**config.mk**
```make
export PLATFORM = ihp-sg13g2
export DESIGN_NAME = command_decoder
export DESIGN_NICKNAME = d
export VERILOG_FILES = /design/src/rtl/command_decoder_pkg.sv /design/src/rtl/command_decoder_ppfifo_reader.sv /design/src/rtl/command_decoder.sv
export SDC_FILE = /design/constraint.sdc
export NUM_CORES = 1
export LEC_CHECK = 0
export BUFFER_PORTS_ARGS = -buffer_cell sg13g2_buf_4
export CORE_MARGIN = 20
export CORE_UTILIZATION = 50
export CTS_CLUSTER_DIAMETER = 100
export DETAILED_ROUTE_END_ITERATION = 8
export GPL_ROUTABILITY_DRIVEN = 0
export GPL_TIMING_DRIVEN = 0
export PLACE_DENSITY_LB_ADDON = 0.15
export SYNTH_ARGS = -nofsm -noshare
export SYNTH_HDL_FRONTEND = slang
export SYNTH_SLANG_ARGS = --single-unit
```
**constraint.sdc**
```tcl
create_clock -name clk -period 3.05 [get_ports clk]
set_clock_uncertainty 0.15 [all_clocks]
set_input_delay 0.61 -clock clk [delete_from_list [all_inputs] [get_ports clk]]
set_output_delay 0.61 -clock clk [all_outputs]
set_load 0.02 [all_outputs]
```
**src/rtl/command_decoder_pkg.sv**
```systemverilog
// Shared constants, types and helpers for the host command decoder.
package command_decoder_pkg;

  localparam logic [7:0] COMMAND_ID     = 8'hCD;

  localparam logic [7:0] PING_COMMAND   = 8'h00;
  localparam logic [7:0] WRITE_COMMAND  = 8'h01;
  localparam logic [7:0] READ_COMMAND   = 8'h02;
  localparam logic [7:0] CONFIG_COMMAND = 8'h03;

  typedef enum logic [1:0] {
    ERR_NONE        = 2'd0,
    ERR_BAD_ID      = 2'd1,
    ERR_UNKNOWN_CMD = 2'd2,
    ERR_TIMEOUT     = 2'd3
  } err_code_e;

  typedef enum logic [2:0] {
    HDR_ID,
    HDR_COUNT,
    HDR_ADDR,
    ISSUE,
    PAYLOAD
  } dec_state_e;

  function automatic logic cmd_known(input logic [7:0] cmd);
    return (cmd == PING_COMMAND) || (cmd == WRITE_COMMAND) ||
           (cmd == READ_COMMAND) || (cmd == CONFIG_COMMAND);
  endfunction

  // WRITE and non-empty CONFIG carry payload words after the header.
  function automatic logic cmd_has_payload(input logic [7:0] cmd, input logic [31:0] count);
    return ((cmd == WRITE_COMMAND) || (cmd == CONFIG_COMMAND)) && (count != '0);
  endfunction

endpackage

```
**src/rtl/command_decoder_ppfifo_reader.sv**
```systemverilog
// Ping-pong FIFO read-side handshake: picks a filled channel, walks its
// block one word per ack and releases it once all words are consumed.
module command_decoder_ppfifo_reader (
  input  logic        clk,
  input  logic        rst,
  input  logic [1:0]  i_ppfifo_rdy,
  output logic [1:0]  o_ppfifo_act,
  input  logic [23:0] i_ppfifo_size,
  input  logic [31:0] i_ppfifo_data,
  output logic        o_ppfifo_stb,
  output logic        o_valid,
  output logic [31:0] o_data,
  input  logic        i_ack
);

  logic [23:0] count;

  assign o_valid      = (o_ppfifo_act != '0) && (count < i_ppfifo_size);
  assign o_data       = i_ppfifo_data;
  assign o_ppfifo_stb = i_ack && o_valid;

  // Channel activation, word counting and release at end of block.
  always_ff @(posedge clk or negedge rst) begin
    if (!rst) begin
      o_ppfifo_act <= '0;
      count        <= '0;
    end else if (o_ppfifo_act == '0) begin
      if (i_ppfifo_rdy != '0) begin
        o_ppfifo_act <= i_ppfifo_rdy[0] ? 2'b01 : 2'b10;
        count        <= '0;
      end
    end else if (count == i_ppfifo_size) begin
      o_ppfifo_act <= '0;
    end else if (o_ppfifo_stb) begin
      count <= count + 24'd1;
    end
  end

endmodule

```
**src/rtl/command_decoder.sv**
```systemverilog
// Host command decoder: parses 3-word headers from the ping-pong FIFO,
// issues commands to the master and forwards payload words downstream.
module command_decoder
  import command_decoder_pkg::*;
#(
  parameter logic [31:0] TIMEOUT_CYCLES = 32'd100000
) (
  input  logic        clk,
  input  logic        rst,
  input  logic [1:0]  i_ppfifo_rdy,
  output logic [1:0]  o_ppfifo_act,
  input  logic [23:0] i_ppfifo_size,
  input  logic [31:0] i_ppfifo_data,
  output logic        o_ppfifo_stb,
  input  logic        i_master_ready,
  output logic [7:0]  o_command,
  output logic [7:0]  o_flag,
  output logic [31:0] o_rw_count,
  output logic [31:0] o_address,
  output logic        o_command_rdy_stb,
  input  logic        i_wdata_ready,
  output logic [31:0] o_wdata,
  output logic        o_wdata_stb,
  output logic        o_error_stb,
  output logic [1:0]  o_error_code
);

  dec_state_e  state, state_next;
  logic        rd_valid;
  logic [31:0] rd_data;
  logic        want, accept;
  logic        issue, err_set, timed_state, counting;
  err_code_e   err_code_next;
  logic [7:0]  cmd_q, flag_q;
  logic [31:0] count_q, addr_q, remain, tcnt;

  command_decoder_ppfifo_reader u_reader (
    .clk           (clk),
    .rst           (rst),
    .i_ppfifo_rdy  (i_ppfifo_rdy),
    .o_ppfifo_act  (o_ppfifo_act),
    .i_ppfifo_size (i_ppfifo_size),
    .i_ppfifo_data (i_ppfifo_data),
    .o_ppfifo_stb  (o_ppfifo_stb),
    .o_valid       (rd_valid),
    .o_data        (rd_data),
    .i_ack         (accept)
  );

  assign want = (state == HDR_ID) || (state == HDR_COUNT) || (state == HDR_ADDR) ||
                ((state == PAYLOAD) && i_wdata_ready);
  assign accept = want && rd_valid;
  assign timed_state = (state == HDR_COUNT) || (state == HDR_ADDR) || (state == PAYLOAD);

  // State register.
  always_ff @(posedge clk or negedge rst) begin
    if (!rst) state <= HDR_ID;
    else      state <= state_next;
  end

  // Next-state, issue and error decisions; timeout overrides the state step.
  always_comb begin
    state_next    = state;
    issue         = 1'b0;
    err_set       = 1'b0;
    err_code_next = ERR_NONE;
    counting      = 1'b0;
    case (state)
      HDR_ID: begin
        if (accept) begin
          if (rd_data[31:24] != COMMAND_ID) begin
            err_set       = 1'b1;
            err_code_next = ERR_BAD_ID;
          end else begin
            state_next = HDR_COUNT;
          end
        end
      end
      HDR_COUNT: begin
        counting = 1'b1;
        if (accept) state_next = HDR_ADDR;
      end
      HDR_ADDR: begin
        counting = 1'b1;
        if (accept) begin
          if (cmd_known(cmd_q)) begin
            state_next = ISSUE;
          end else begin
            err_set       = 1'b1;
            err_code_next = ERR_UNKNOWN_CMD;
            state_next    = HDR_ID;
          end
        end
      end
      ISSUE: begin
        if (i_master_ready) begin
          issue      = 1'b1;
          state_next = cmd_has_payload(cmd_q, count_q) ? PAYLOAD : HDR_ID;
        end
      end
      PAYLOAD: begin
        counting = i_wdata_ready;
        if (accept && (remain == 32'd1)) state_next = HDR_ID;
      end
      default: state_next = HDR_ID;
    endcase
    if (counting && !accept && (TIMEOUT_CYCLES != '0) &&
        (tcnt == TIMEOUT_CYCLES - 32'd1)) begin
      err_set       = 1'b1;
      err_code_next = ERR_TIMEOUT;
      state_next    = HDR_ID;
    end
  end

  // Field latches, output registers, payload and timeout counters.
  always_ff @(posedge clk or negedge rst) begin
    if (!rst) begin
      cmd_q             <= '0;
      flag_q            <= '0;
      count_q           <= '0;
      addr_q            <= '0;
      remain            <= '0;
      tcnt              <= '0;
      o_command         <= '0;
      o_flag            <= '0;
      o_rw_count        <= '0;
      o_address         <= '0;
      o_command_rdy_stb <= 1'b0;
      o_wdata           <= '0;
      o_wdata_stb       <= 1'b0;
      o_error_stb       <= 1'b0;
      o_error_code      <= '0;
    end else begin
      o_command_rdy_stb <= issue;
      o_error_stb       <= err_set;
      o_wdata_stb       <= accept && (state == PAYLOAD);
      if (err_set) o_error_code <= err_code_next;

      if (accept) begin
        case (state)
          HDR_ID: begin
            if (rd_data[31:24] == COMMAND_ID) begin
              flag_q <= rd_data[23:16];
              cmd_q  <= rd_data[7:0];
            end
          end
          HDR_COUNT: count_q <= rd_data;
          HDR_ADDR:  addr_q  <= rd_data;
          PAYLOAD: begin
            o_wdata <= rd_data;
            remain  <= remain - 32'd1;
          end
          default: ;
        endcase
      end

      // Outputs only move at issue so they stay stable while the next header streams in.
      if (issue) begin
        o_command  <= cmd_q;
        o_flag     <= flag_q;
        o_rw_count <= count_q;
        o_address  <= addr_q;
        remain     <= count_q;
      end

      // Held (not cleared) while payload is back-pressured.
      if (!timed_state || accept || err_set) tcnt <= '0;
      else if (counting)                     tcnt <= tcnt + 32'd1;
    end
  end

endmodule

```
Yosys cells after proc, flatten, opt, wreduce, memory -nomap -nowiden
Cells that the tools add are included.
- memories: 0
- register bits after elaboration: 290
- bits of input ports: 62
- output and inout bits: 120
- latch bits: 0
- logic and storage cells: 122
- bits in read-only memories: 0
- memory bits (writable): 0
- multiplexer cells: 38
- multipliers: 0
- div/mod/pow operators: 0
- equality and inequality tests: 20
- add/subtract/negate cells: 3
- order comparisons: 1
- bitwise logic cells: 0
- shifts and indexed selects: 0
- reductions and logical operators: 42
- operators with widths (cell ; number):
    32-bit 2-to-1 mux ; 5
    24-bit 2-to-1 mux ; 4
    32-bit by 1-bit adder with 32-bit output, second input constant ; 1
    32-bit by 1-bit == test with 1-bit output, second input constant ; 1
    32-bit by 17-bit == test with 1-bit output, second input constant ; 1
    32-bit nonzero test ; 1
    32-bit by 1-bit subtractor with 32-bit output, second input constant ; 1
    24-bit by 1-bit adder with 24-bit output, second input constant ; 1
    24-bit == test ; 1
    24-bit < comparator ; 1
    3-bit 2-to-1 mux ; 8
    8-bit by 2-bit == test with 1-bit output, second input constant ; 2
    2-bit 2-to-1 mux ; 8
    3-bit one-hot mux with 5 select lines ; 1
    2-bit nonzero test ; 7
    3-bit by 2-bit inequality test with 1-bit output, second input constant ; 4
    1-bit logical OR ; 11
    2-bit AND reduction ; 5
    1-bit logical AND ; 9
    1-bit 2-to-1 mux ; 9
    8-bit by 1-bit == test with 1-bit output, second input constant ; 1
    8-bit == test, second input constant ; 1
    8-bit zero test ; 1
    8-bit inequality test, second input constant ; 1
    other kinds (15) ; 19

Depth between registers and ports, before layout
Gate-level depths: netlist of run 1.
- depth in word-level cells: 11
- gate-level depth with buffers: 13
- gate-level depth less buffers: 9

By module
From an unflattened synthesis of run 1, not the netlist that was laid out.
- cell total of the unflattened synthesis: 1228
- area total of the unflattened synthesis: 24760.5 um^2
- modules (own cells, without submodules) (module ; seq. area each (um^2) ; area an instance (um^2) ; cells an instance ; instances):
    command_decoder ; 12933.0 ; 20763.5 ; 928 ; 1
    command_decoder_ppfifo_reader ; 1273.7 ; 3997.0 ; 300 ; 1

Least setup slack after synthesis of run 1
Ideal clock, no wire load.
- path kind: in2out
- from: in i_ppfifo_size[16]
- to: out o_ppfifo_stb
- required time: 2290 ps
- stages: 9
- buffers on the path: 2
- path slack: 657 ps
- arrival: 1633 ps
- path through: xor2_1 > nor4_1 > nand4_1 > or3_1 > a21o_1 > buf_2 > nand2_2 > inv_4 > buf_2
- longest elaborated chain between the ends: 4
- RTL lines (element ; RTL line ; text):
    start: declaration ; command_decoder.sv:12 ; input logic [23:0] i_ppfifo_size,
    24-bit < comparator * ; command_decoder_ppfifo_reader.sv:18 ; assign o_valid = (o_ppfifo_act != '0) && (count < i_ppfifo_size);
    1-bit logical AND * ; command_decoder_ppfifo_reader.sv:18 ;
    1-bit logical AND ; command_decoder.sv:52 ; assign accept = want && rd_valid;
    1-bit logical AND * ; command_decoder_ppfifo_reader.sv:20 ; assign o_ppfifo_stb = i_ack && o_valid;
    end: declaration ; command_decoder.sv:14 ; output logic o_ppfifo_stb,
Mark *: on every way between the ends. The rest lies on a longest branch, timed or not.

Worst setup path after layout of run 1
- from: in i_ppfifo_size[14]
- to: out o_ppfifo_stb
The elaborated chain is that of the path after synthesis.

==> run_results.csv, run 1 <==
group,metric,value,unit
final_layout,area_delta_synth_final,22.2,%
die,dieWidth,261,µm
worst_setup_path,path_class,"in -> out",
detailed_routing,drt_iter0_drc,500,
synth,syn_area_per_cell,20.1,µm²
detailed_routing,via_per_inst,6.51,
timing,drv_fanout,0,
grt,grt_max_degree,9,
die,initial_core_util,0.513,
grt,grt_pass1_vias,10749,
detailed_routing,routed_wl,51700,µm
clock_network,hold_buffers,0,
die,die_area,0.0681,mm²
final_layout,finish.utilization,0.627,
clock_network,cts_tree,"done",
worst_setup_path,crit_path_end_kind,"output port",
power,p_total,9.27,mW
clock_network,cts_setup_buffers,0,
worst_setup_path,max_stage_delay,0.29,ns
hold_path,hold_path.class,"reg -> reg",
detailed_routing,vias,10043,
power,power_density,311,mW/mm²
die,pin_count,182,
placement,dpl_cell_area,0.0278,mm²
timing,finalWorstSetupSlack,0.151,ns
outcome,status,"finished, final reports clean",
worst_setup_path,crit_slowest_cell,"a221oi_1",
die,core_area,0.0476,mm²
power,p_leak,1340,nW
power,vdd_drop_max,4.72,mV
die,nWellTaps,0,
worst_setup_path,path_buf_inv,4,
clock_network,cts_made_buffers,46,
clock_network,cts.path.max_buffers,3,
synth,synth.largest_area_cell,"dfrbpq_1",
worst_setup_path,critPathMaxFanout,8,
final_layout,drive_gt1_frac,0.184,
synth,synth_top_area_frac,0.582,
timing,rsz0062_at_grt,"no",
timing,post-route-period-util,0.950,
timing,relSlewSlack,0.799,
flow_run,maxCapViolCount,0,
detailed_routing,drcViolationCount,0,
timing,finalMaxSlewViolations,0,
grt,antenna_found_initial,0,
grt,grt_pass1_wl,78800,µm
clock_network,clkTransAtPathRegs,0.02,ns
die,die_h,261,µm
timing,holdWs,0.139,ns
worst_setup_path,cp-start-kind,"input port",
clock_network,insertion_delay,0.31,ns
worst_setup_path,critPathArrivalTime,2.14,ns
worst_setup_path,required,2.29,ns
timing,setup_tns,0,ns
synth,ys_warn_count,1,
synth,synth-seq-cells,290,
timing,hold_viol,0,
clock_network,ctsResizeCount,0,
placement,dp_hpwl,40700,µm
timing,clock.fmax,345,MHz
final_layout,diodes,0,
placement,place_inst,1492,
grt,grt-ovfl-total,0,
worst_setup_path,worstPathCellList,"buf_4, nor2b_2, nor4_1, a221oi_1, a21oi_1, a221oi_1, nand2_2, inv_4, buf_2, buf_4",
synth,syn_area,0.0244,mm²
synth,ys.flop_type,"dfrbpq_1",
final_layout,nNetsFinal,1602,
timing,finalCriticalPeriod,2.90,ns
synth,syn-num-nets,1274,
worst_setup_path,crit_family,"compound AO/OA/AOI/OAI gates",
synth,yosys.cell_types.count,35,
final_layout,stdcell_area,0.0298,mm²
grt,grtUsageTotal,0.0992,
clock_network,cts_num_sinks,290,
timing,worst_slew_pin_slew,0.505,ns
final_layout,fillCellCount,2246,
placement,place_ws,-0.223,ns
clock_network,htree_levels,3,
synth,syn_inst,1212,
timing,setup_violations,0,
detailed_routing,wl_per_cell,33.5,µm
clock_network,cts_root_buf,"buf_8",
final_layout,final_cell_count_no_fill,1542,
placement,port-buffer-count,181,
detailed_routing,final_antenna_net_count,0,
detailed_routing,drt_pre_antenna_iters,4,
synth,yosysSeqAreaShare,0.582,
synth,synth.top_cells.by_area,"dfrbpq_1 58%, mux2_1 13%, o21ai_1 2.9%",
die,row_count,57,
[metal layers]
layer / track usage / wire length [µm]
Metal5: 0 / 3
Metal4: 0.000379 / 1050
Metal3: 0.167 / 24300
Metal2: 0.236 / 26400
[power breakdown]
part / switching (mW) / internal [mW]
Sequential: 0.0652 / 5.28
Clock: 1.11 / 2.16
Combinational: 0.361 / 0.286
[tightest hold or removal path, cell delays in order (launching register included)]
cell      delay (ns)
dfrbpq_1        0.18
nand2_1         0.04
o21ai_1         0.04
[cell usage in the layout (no fill, tap or decap), drive strengths merged]
cell type    n
xnor2       14
nand4       37
nor4        28
and2        27
a21o        10
or3         14
and4         9
a21oi       27
nand2b      26
nand3b       7
inv         62
xor2        31
or4         13
nand3       59
nor3        22
nor2b       16
a22oi       13
buf        417
dfrbpq     290
mux2       172
or2         11
nor2        67
o21ai       78
and3         8
nand2       73
a221oi      11
[logic make-up after synthesis]
logic type / count (synthesis) / share of synthesized area
AND/OR/NAND/NOR: 417 / 0.160
buffers and inverters: 149 / 0.0467
AO/OA/AOI/OAI: 139 / 0.0565
flip-flops: 290 / 0.582
XOR/XNOR: 45 / 0.0268
multiplexers: 172 / 0.128
[path summary, 6_finish.rpt]
check                                   start             end  slack, ns  cells after the start
max reg2reg                u_reader.count[16]     o_wdata[17]       0.24                     14
max in group asynchronous                 rst  o_rw_count[16]       1.35                      5
max                         i_ppfifo_size[14]    o_ppfifo_stb       0.15                     10
min in group asynchronous                 rst         tcnt[5]       0.71                      3
min                            o_rw_count[16]  o_rw_count[16]       0.14                      2
min reg2reg                    o_rw_count[16]  o_rw_count[16]       0.14                      2
[layout make-up]
class                   instances  area, µm²  area share
multi-input cells             773       9070       0.304
repair buffers                280       3350       0.112
flip-flops and latches        290      14200       0.476
plain buffers                  87        797      0.0267
clock buffers                  50       2070      0.0694
inverters                      62        343      0.0115
[flip-flops by register name, indices dropped and copies added (netlist names), 3 cells and up]
register	cells
remain	32
o_flag	8
addr_q	32
state	3
o_rw_count	32
o_address	32
tcnt	32
u_reader.count	24
cmd_q	8
o_wdata	32
flag_q	8
o_command	8
count_q	32
[Yosys cell counts (7+ instances only)]
library cell,n
nor2b_1,14
buf_1,43
xnor2_1,14
o21ai_1,78
and2_1,27
dfrbpq_1,290
nand2b_1,26
nor4_1,26
inv_1,61
nand4_1,37
mux2_1,172
nor3_1,21
nand3b_1,7
or2_1,11
a21oi_1,27
a22oi_1,13
or4_1,13
buf_2,30
and4_1,9
a21o_1,10
a221oi_1,11
nor2_1,66
nand3_1,59
xor2_1,31
or3_1,14
and3_1,8
buf_4,13
nand2_1,72
(Power assumes the default switching activity.)
==> run 2: changes to the inputs <==
==> constraint.sdc (replaced) <==
create_clock -name clk -period 2.7 [get_ports clk]
set_clock_uncertainty 0.15 [all_clocks]
set_input_delay 0.54 -clock clk [delete_from_list [all_inputs] [get_ports clk]]
set_output_delay 0.54 -clock clk [all_outputs]
set_load 0.02 [all_outputs]
==> run 2 against run 1 <==
Effect of this change:
- register-to-register slack got worse by 0.05 ns
- flip-flop and latch count did not move
- via count rose by 0.27%
- clock power rose by 13%
- count of clock-buffer cells in the layout did not move
- design area rose by 0.23%
- combinational power rose by 13%
- worst hold slack barely moved
- setup slack got worse by 0.067 ns
- largest cell class unchanged
- highest routed layer unchanged
==> run_results.csv, run 2 (synthesized netlist as in run 1, its figures left out) <==
group,metric,value,unit
detailed_routing,vias,10070,
worst_setup_path,crit_path_end_kind,"register",
clock_network,cts_tree,"done",
worst_setup_path,cp-start-kind,"input port",
final_layout,seqCellArea,0.0142,mm²
die,row_count,57,
power,p_total,10.5,mW
detailed_routing,drcViolationCount,0,
power,p_leak,1340,nW
final_layout,final_cell_mix,"290 x dfrbpq_1, 197 x buf_4, 172 x mux2_1",
grt,grt_pass1_vias,10756,
clock_network,cts.path.max_buffers,3,
timing,clock.fmax,382,MHz
timing,finalMaxSlewViolations,0,
worst_setup_path,critPathArrivalTime,2.64,ns
timing,drv_fanout,0,
timing,setup_violations,0,
placement,port-buffer-count,181,
detailed_routing,final_antenna_net_count,0,
grt,grt_pass1_wl,78900,µm
final_layout,stdcell_area,0.0299,mm²
final_layout,nNetsFinal,1606,
die,pin_count,182,
final_layout,area_delta_synth_final,22.5,%
timing,finalCriticalPeriod,2.62,ns
worst_setup_path,required,2.73,ns
worst_setup_path,reg2regPathDepth,14,
final_layout,finish.utilization,0.629,
hold_path,hold_depth,2,
hold_path,hold_path.class,"reg -> reg",
clock_network,cts_made_buffers,46,
die,die_h,261,µm
clock_network,cts_root_buf,"buf_8",
timing,setup_tns,0,ns
final_layout,diodes,0,
final_layout,final_common_cell,"dfrbpq_1",
timing,relSlewSlack,0.792,
grt,grt-ovfl-total,0,
die,initial_core_util,0.513,
clock_network,cts_num_sinks,290,
clock_network,insertion_delay,0.31,ns
clock_network,htree_levels,3,
final_layout,drive_gt1_frac,0.189,
timing,post-route-period-util,0.969,
placement,dpl_cell_area,0.0278,mm²
final_layout,fillCellCount,2239,
detailed_routing,via_per_inst,6.51,
hold_path,min-delay-start,"o_rw_count[16]",
placement,place_inst,1492,
power,vdd_drop_max,5.36,mV
placement,dp_hpwl,40700,µm
worst_setup_path,critPathMaxFanout,8,
worst_setup_path,path_class,"in -> reg",
detailed_routing,wl_per_cell,33.5,µm
grt,antenna_found_initial,0,
die,die_area,0.0681,mm²
power,power_density,350,mW/mm²
clock_network,clkTransAtPathRegs,0.03,ns
outcome,status,"finished, final reports clean",
flow_run,maxCapViolCount,0,
final_layout,multi_input_area,0.00908,mm²
final_layout,final_cell_count_no_fill,1546,
worst_setup_path,startpoint,"i_ppfifo_size[14]",
detailed_routing,routed_wl,51800,µm
detailed_routing,drt_pre_antenna_iters,5,
grt,grt_max_degree,9,
detailed_routing,drt_iter0_drc,506,
worst_setup_path,r2r_start,"u_reader.count[14]",
timing,worst_slew_pin_slew,0.520,ns
timing,hold_viol,0,
grt,grtUsageTotal,0.0992,
die,core_area,0.0476,mm²
die,nWellTaps,0,
die,dieWidth,261,µm
==> run 2: where the power goes <==
| part | switching, mW | total, mW | internal, mW |
|---|---|---|---|
| clock | 1.26 | 3.71 | 2.44 |
| combinational | 0.407 | 0.733 | 0.326 |
| sequential | 0.0735 | 6.04 | 5.96 |
| total | 1.74 | 10.5 | 8.73 |
==> run 2: layer usage <==
metal	vias up	wire [µm]	track usage	share of wire
Metal3	211	24300	0.167	0.47
Metal4	2	1200	0.000379	0.023
Metal5	-	19	0	0.00037
Metal2	4731	26300	0.236	0.51
Metal1	5126	-	-	-
==> run 2: critical path: stages <==
cell and delay (ns):
buf_4 0.07, nor2b_2 0.11, nor4_1 0.07, a221oi_1 0.17, buf_2 0.13, a21oi_1 0.11
a221oi_1 0.27, buf_2 0.16, buf_2 0.16, and3_1 0.14, buf_2 0.15, buf_4 0.15
buf_2 0.19, mux2_1 0.21
==> run 2: cell type report <==
cell class                 count  share of cell area
buffer                        87              0.0268
clock buffer                  50              0.0693
inverter                      62              0.0115
multi-input combinational    773               0.304
sequential                   290               0.475
timing repair buffer         284               0.114
==> run 2: timing repair <==
item / 4_1_cts / 5_1_grt
gates resized for setup: 4 / 5
cloned: 0 / 0
endpoints found under the setup margin: 33 / 43
pin swaps: 3 / 1
setup buffers: 3 / 1
hold buffers: 0 / 0
==> run 2: path summary, 6_finish.rpt <==
check	endpoint	slack, ns
worst max-delay path	addr_q[3]	0.08
worst min-delay path	o_rw_count[16]	0.14
worst max register to register	addr_q[3]	0.19
worst min register to register	o_rw_count[16]	0.14
max in group asynchronous	o_rw_count[16]	1.07
min in group asynchronous	tcnt[5]	0.63
==> run 2: metrics by stage <==
stage | hold WS [ns] | worst slack, ns
4_1_cts | 0.139 | 0.0432
3_5_place_dp | 0.138 | -0.503
5_1_grt | 0.155 | -0.0246
3_3_place_gp | 0.129 | -0.184
6_report | 0.139 | 0.0846
2_1_floorplan | 0.125 | 0.447
==> run 3: changes to the inputs <==
--- a/config.mk
+++ b/config.mk
@@ -6,7 +6,7 @@
 export NUM_CORES = 1
 export LEC_CHECK = 0
 export BUFFER_PORTS_ARGS = -buffer_cell sg13g2_buf_4
-export CORE_MARGIN = 20
+export CORE_MARGIN = 17
 export CORE_UTILIZATION = 50
 export CTS_CLUSTER_DIAMETER = 100
 export DETAILED_ROUTE_END_ITERATION = 8
==> run 3 against run 2 <==
Effect of this change:
- count of clock-buffer cells in the layout unchanged
- clock power about the same
- via count up 0.28%
- flip-flop and latch count unchanged
- sequential power about the same
==> run_results.csv, run 3 (synthesized netlist as in run 1, its figures left out) <==
group,metric,value,unit
placement,port-buffer-count,181,
die,initial_core_util,0.514,
worst_setup_path,path_buf_inv,7,
worst_setup_path,crit_family,"buffers and inverters",
final_layout,final_common_cell,"dfrbpq_1",
detailed_routing,drt_iter0_drc,543,
detailed_routing,final_antenna_net_count,0,
worst_setup_path,critical_path_depth,14,
final_layout,final_cell_count_no_fill,1548,
worst_setup_path,reg2reg_to,"remain[18]",
worst_setup_path,crit_path_end_kind,"register",
grt,grtUsageTotal,0.104,
worst_setup_path,required,2.73,ns
clock_network,clkTransAtPathRegs,0.02,ns
worst_setup_path,path_common_cell,"buf_2",
final_layout,final_cell_mix,"290 x dfrbpq_1, 198 x buf_4, 172 x mux2_1",
timing,setup_violations,0,
flow_run,maxCapViolCount,0,
power,switchingPower,1.74,mW
worst_setup_path,rrSetupSlack,0.20,ns
clock_network,cts_made_buffers,46,
timing,relSlewSlack,0.826,
worst_setup_path,critPathArrivalTime,2.58,ns
clock_network,cts_root_buf,"buf_8",
detailed_routing,via_per_inst,6.52,
die,core_area,0.0475,mm²
timing,post-route-period-util,0.945,
grt,grt_pass1_vias,10618,
detailed_routing,dr_wl_metal3,24100,µm
final_layout,nNetsFinal,1608,
timing,rsz0062_at_grt,"no",
timing,worst_slew_pin_slew,0.436,ns
detailed_routing,drt_pre_antenna_iters,5,
power,comb_power_share,0.070,
outcome,status,"finished, final reports clean",
clock_network,htree_levels,3,
final_layout,area_delta_synth_final,22.6,%
grt,grt-ovfl-total,0,
worst_setup_path,reg2regPathDepth,14,
final_layout,fillCellCount,2281,
power,p_leak,1330,nW
detailed_routing,drcViolationCount,0,
worst_setup_path,worstPathCellList,"buf_4, nor2b_1, nor4_2, a221oi_1, buf_2, o21ai_1, a221oi_1, buf_2, buf_2, and3_1, buf_2, buf_4, buf_2, mux2_1",
power,clkPwrFrac,0.353,
final_layout,finish.utilization,0.631,
worst_setup_path,r2r_start,"u_reader.count[5]",
grt,grt_pass1_wl,78500,µm
hold_path,hold_path_end,"o_rw_count[16]",
hold_path,hold_path.class,"reg -> reg",
timing,setup_tns,0,ns
clock_network,insertion_delay,0.31,ns
power,power_density,350,mW/mm²
clock_network,hold_buffers,0,
timing,drv_fanout,0,
worst_setup_path,max_stage_delay,0.26,ns
detailed_routing,metal4_length,1380,µm
grt,grt_max_degree,9,
clock_network,cts_num_sinks,290,
die,pin_count,182,
hold_path,min-delay-start,"o_rw_count[16]",
clock_network,cts.path.max_buffers,3,
final_layout,drive_gt1_frac,0.191,
power,internal-power,8.73,mW
placement,dp_hpwl,40500,µm
power,pwr-share-seq,0.576,
clock_network,cts_tree,"done",
grt,antenna_found_initial,0,
detailed_routing,vias,10098,
die,dieWidth,255,µm
detailed_routing,routed_wl,51800,µm
timing,finalCriticalPeriod,2.55,ns
final_layout,diodes,0,
timing,finalMaxSlewViolations,0,
die,row_count,57,
die,nWellTaps,0,
worst_setup_path,critPathMaxFanout,8,
timing,clock.fmax,392,MHz
worst_setup_path,crit_slowest_cell,"a221oi_1",
timing,hold_viol,0,
worst_setup_path,path_class,"in -> reg",
power,switching_share,0.166,
power,vdd_drop_max,7.37,mV
detailed_routing,wl_per_cell,33.5,µm
die,die_h,255,µm
detailed_routing,wl_metal2,26300,µm
worst_setup_path,cp-start-kind,"input port",
placement,place_inst,1492,
hold_path,hold_depth,2,
die,die_area,0.0650,mm²
==> run 3: per-layer routing <==
layer,vias up,share of wire,global-route usage
Metal5,-,0.00023,0
Metal1,5132,-,-
Metal2,4740,0.51,0.248
Metal4,2,0.027,0.00186
Metal3,224,0.47,0.172
==> run 3: worst reg2reg max path: stages, from the launching register on <==
cell and delay (ns):
dfrbpq_1 0.16, buf_1 0.13, nand2b_1 0.11, a21oi_1 0.11, a221oi_1 0.10, a221oi_1 0.22, a21o_1 0.17, buf_2 0.11
buf_2 0.11, buf_1 0.20, buf_2 0.15, buf_1 0.22, nand4_1 0.17, xor2_1 0.13, o21ai_1 0.11
==> run 3: area by class of cell <==
| class | count | area (µm²) | share of cell area |
|---|---|---|---|
| clock buffer | 50 | 2070 | 0.0692 |
| timing repair buffer | 286 | 3420 | 0.114 |
| sequential | 290 | 14200 | 0.474 |
| multi-input combinational | 773 | 9100 | 0.304 |
| buffer | 87 | 802 | 0.0268 |
| inverter | 62 | 343 | 0.0115 |
==> run 3: metrics by stage <==
step / instance area [µm²] / worst slack (ns) / hold WS [ns] / power, mW
global placement: 27000 / -0.146 / 0.127 / 6.78
detailed placement: 27800 / -0.479 / 0.131 / 6.81
finish: 29900 / 0.148 / 0.139 / 10.5
floorplan: 24400 / 0.447 / 0.125 / 6.44
global route: 29900 / 0.0267 / 0.162 / 10.7
CTS: 29900 / 0.0351 / 0.138 / 10.5
==> run 3: how the worst max path moves through the flow <==
stage	startpoint	endpoint	slack, ns
after floorplan	i_ppfifo_size[16]	o_ppfifo_stb	0.45
after global placement	rst	u_reader.count[12]	-0.15
after detailed placement	i_ppfifo_size[11]	addr_q[3]	-0.48
after CTS	i_ppfifo_size[13]	o_wdata[19]	0.04
after global routing	u_reader.count[5]	remain[18]	0.03
final	i_ppfifo_size[11]	addr_q[24]	0.15
==> run 3: repair_timing <==
action | CTS | global route
setup buffers | 3 | 3
hold endpoints to repair | 0 | 0
endpoints found under the setup margin | 33 | 57
resized for setup | 4 | 9
pin swaps | 3 | 3
==> run 3: power by group through the flow <==
stage / clock, mW / sequential [mW] / combinational, mW
global route: 3.87 / 6.05 / 0.797
global placement: 0 / 6.10 / 0.679
detailed placement: 0 / 6.08 / 0.730
floorplan: 0 / 6.12 / 0.319
finish: 3.70 / 6.04 / 0.734
CTS: 3.72 / 6.04 / 0.732
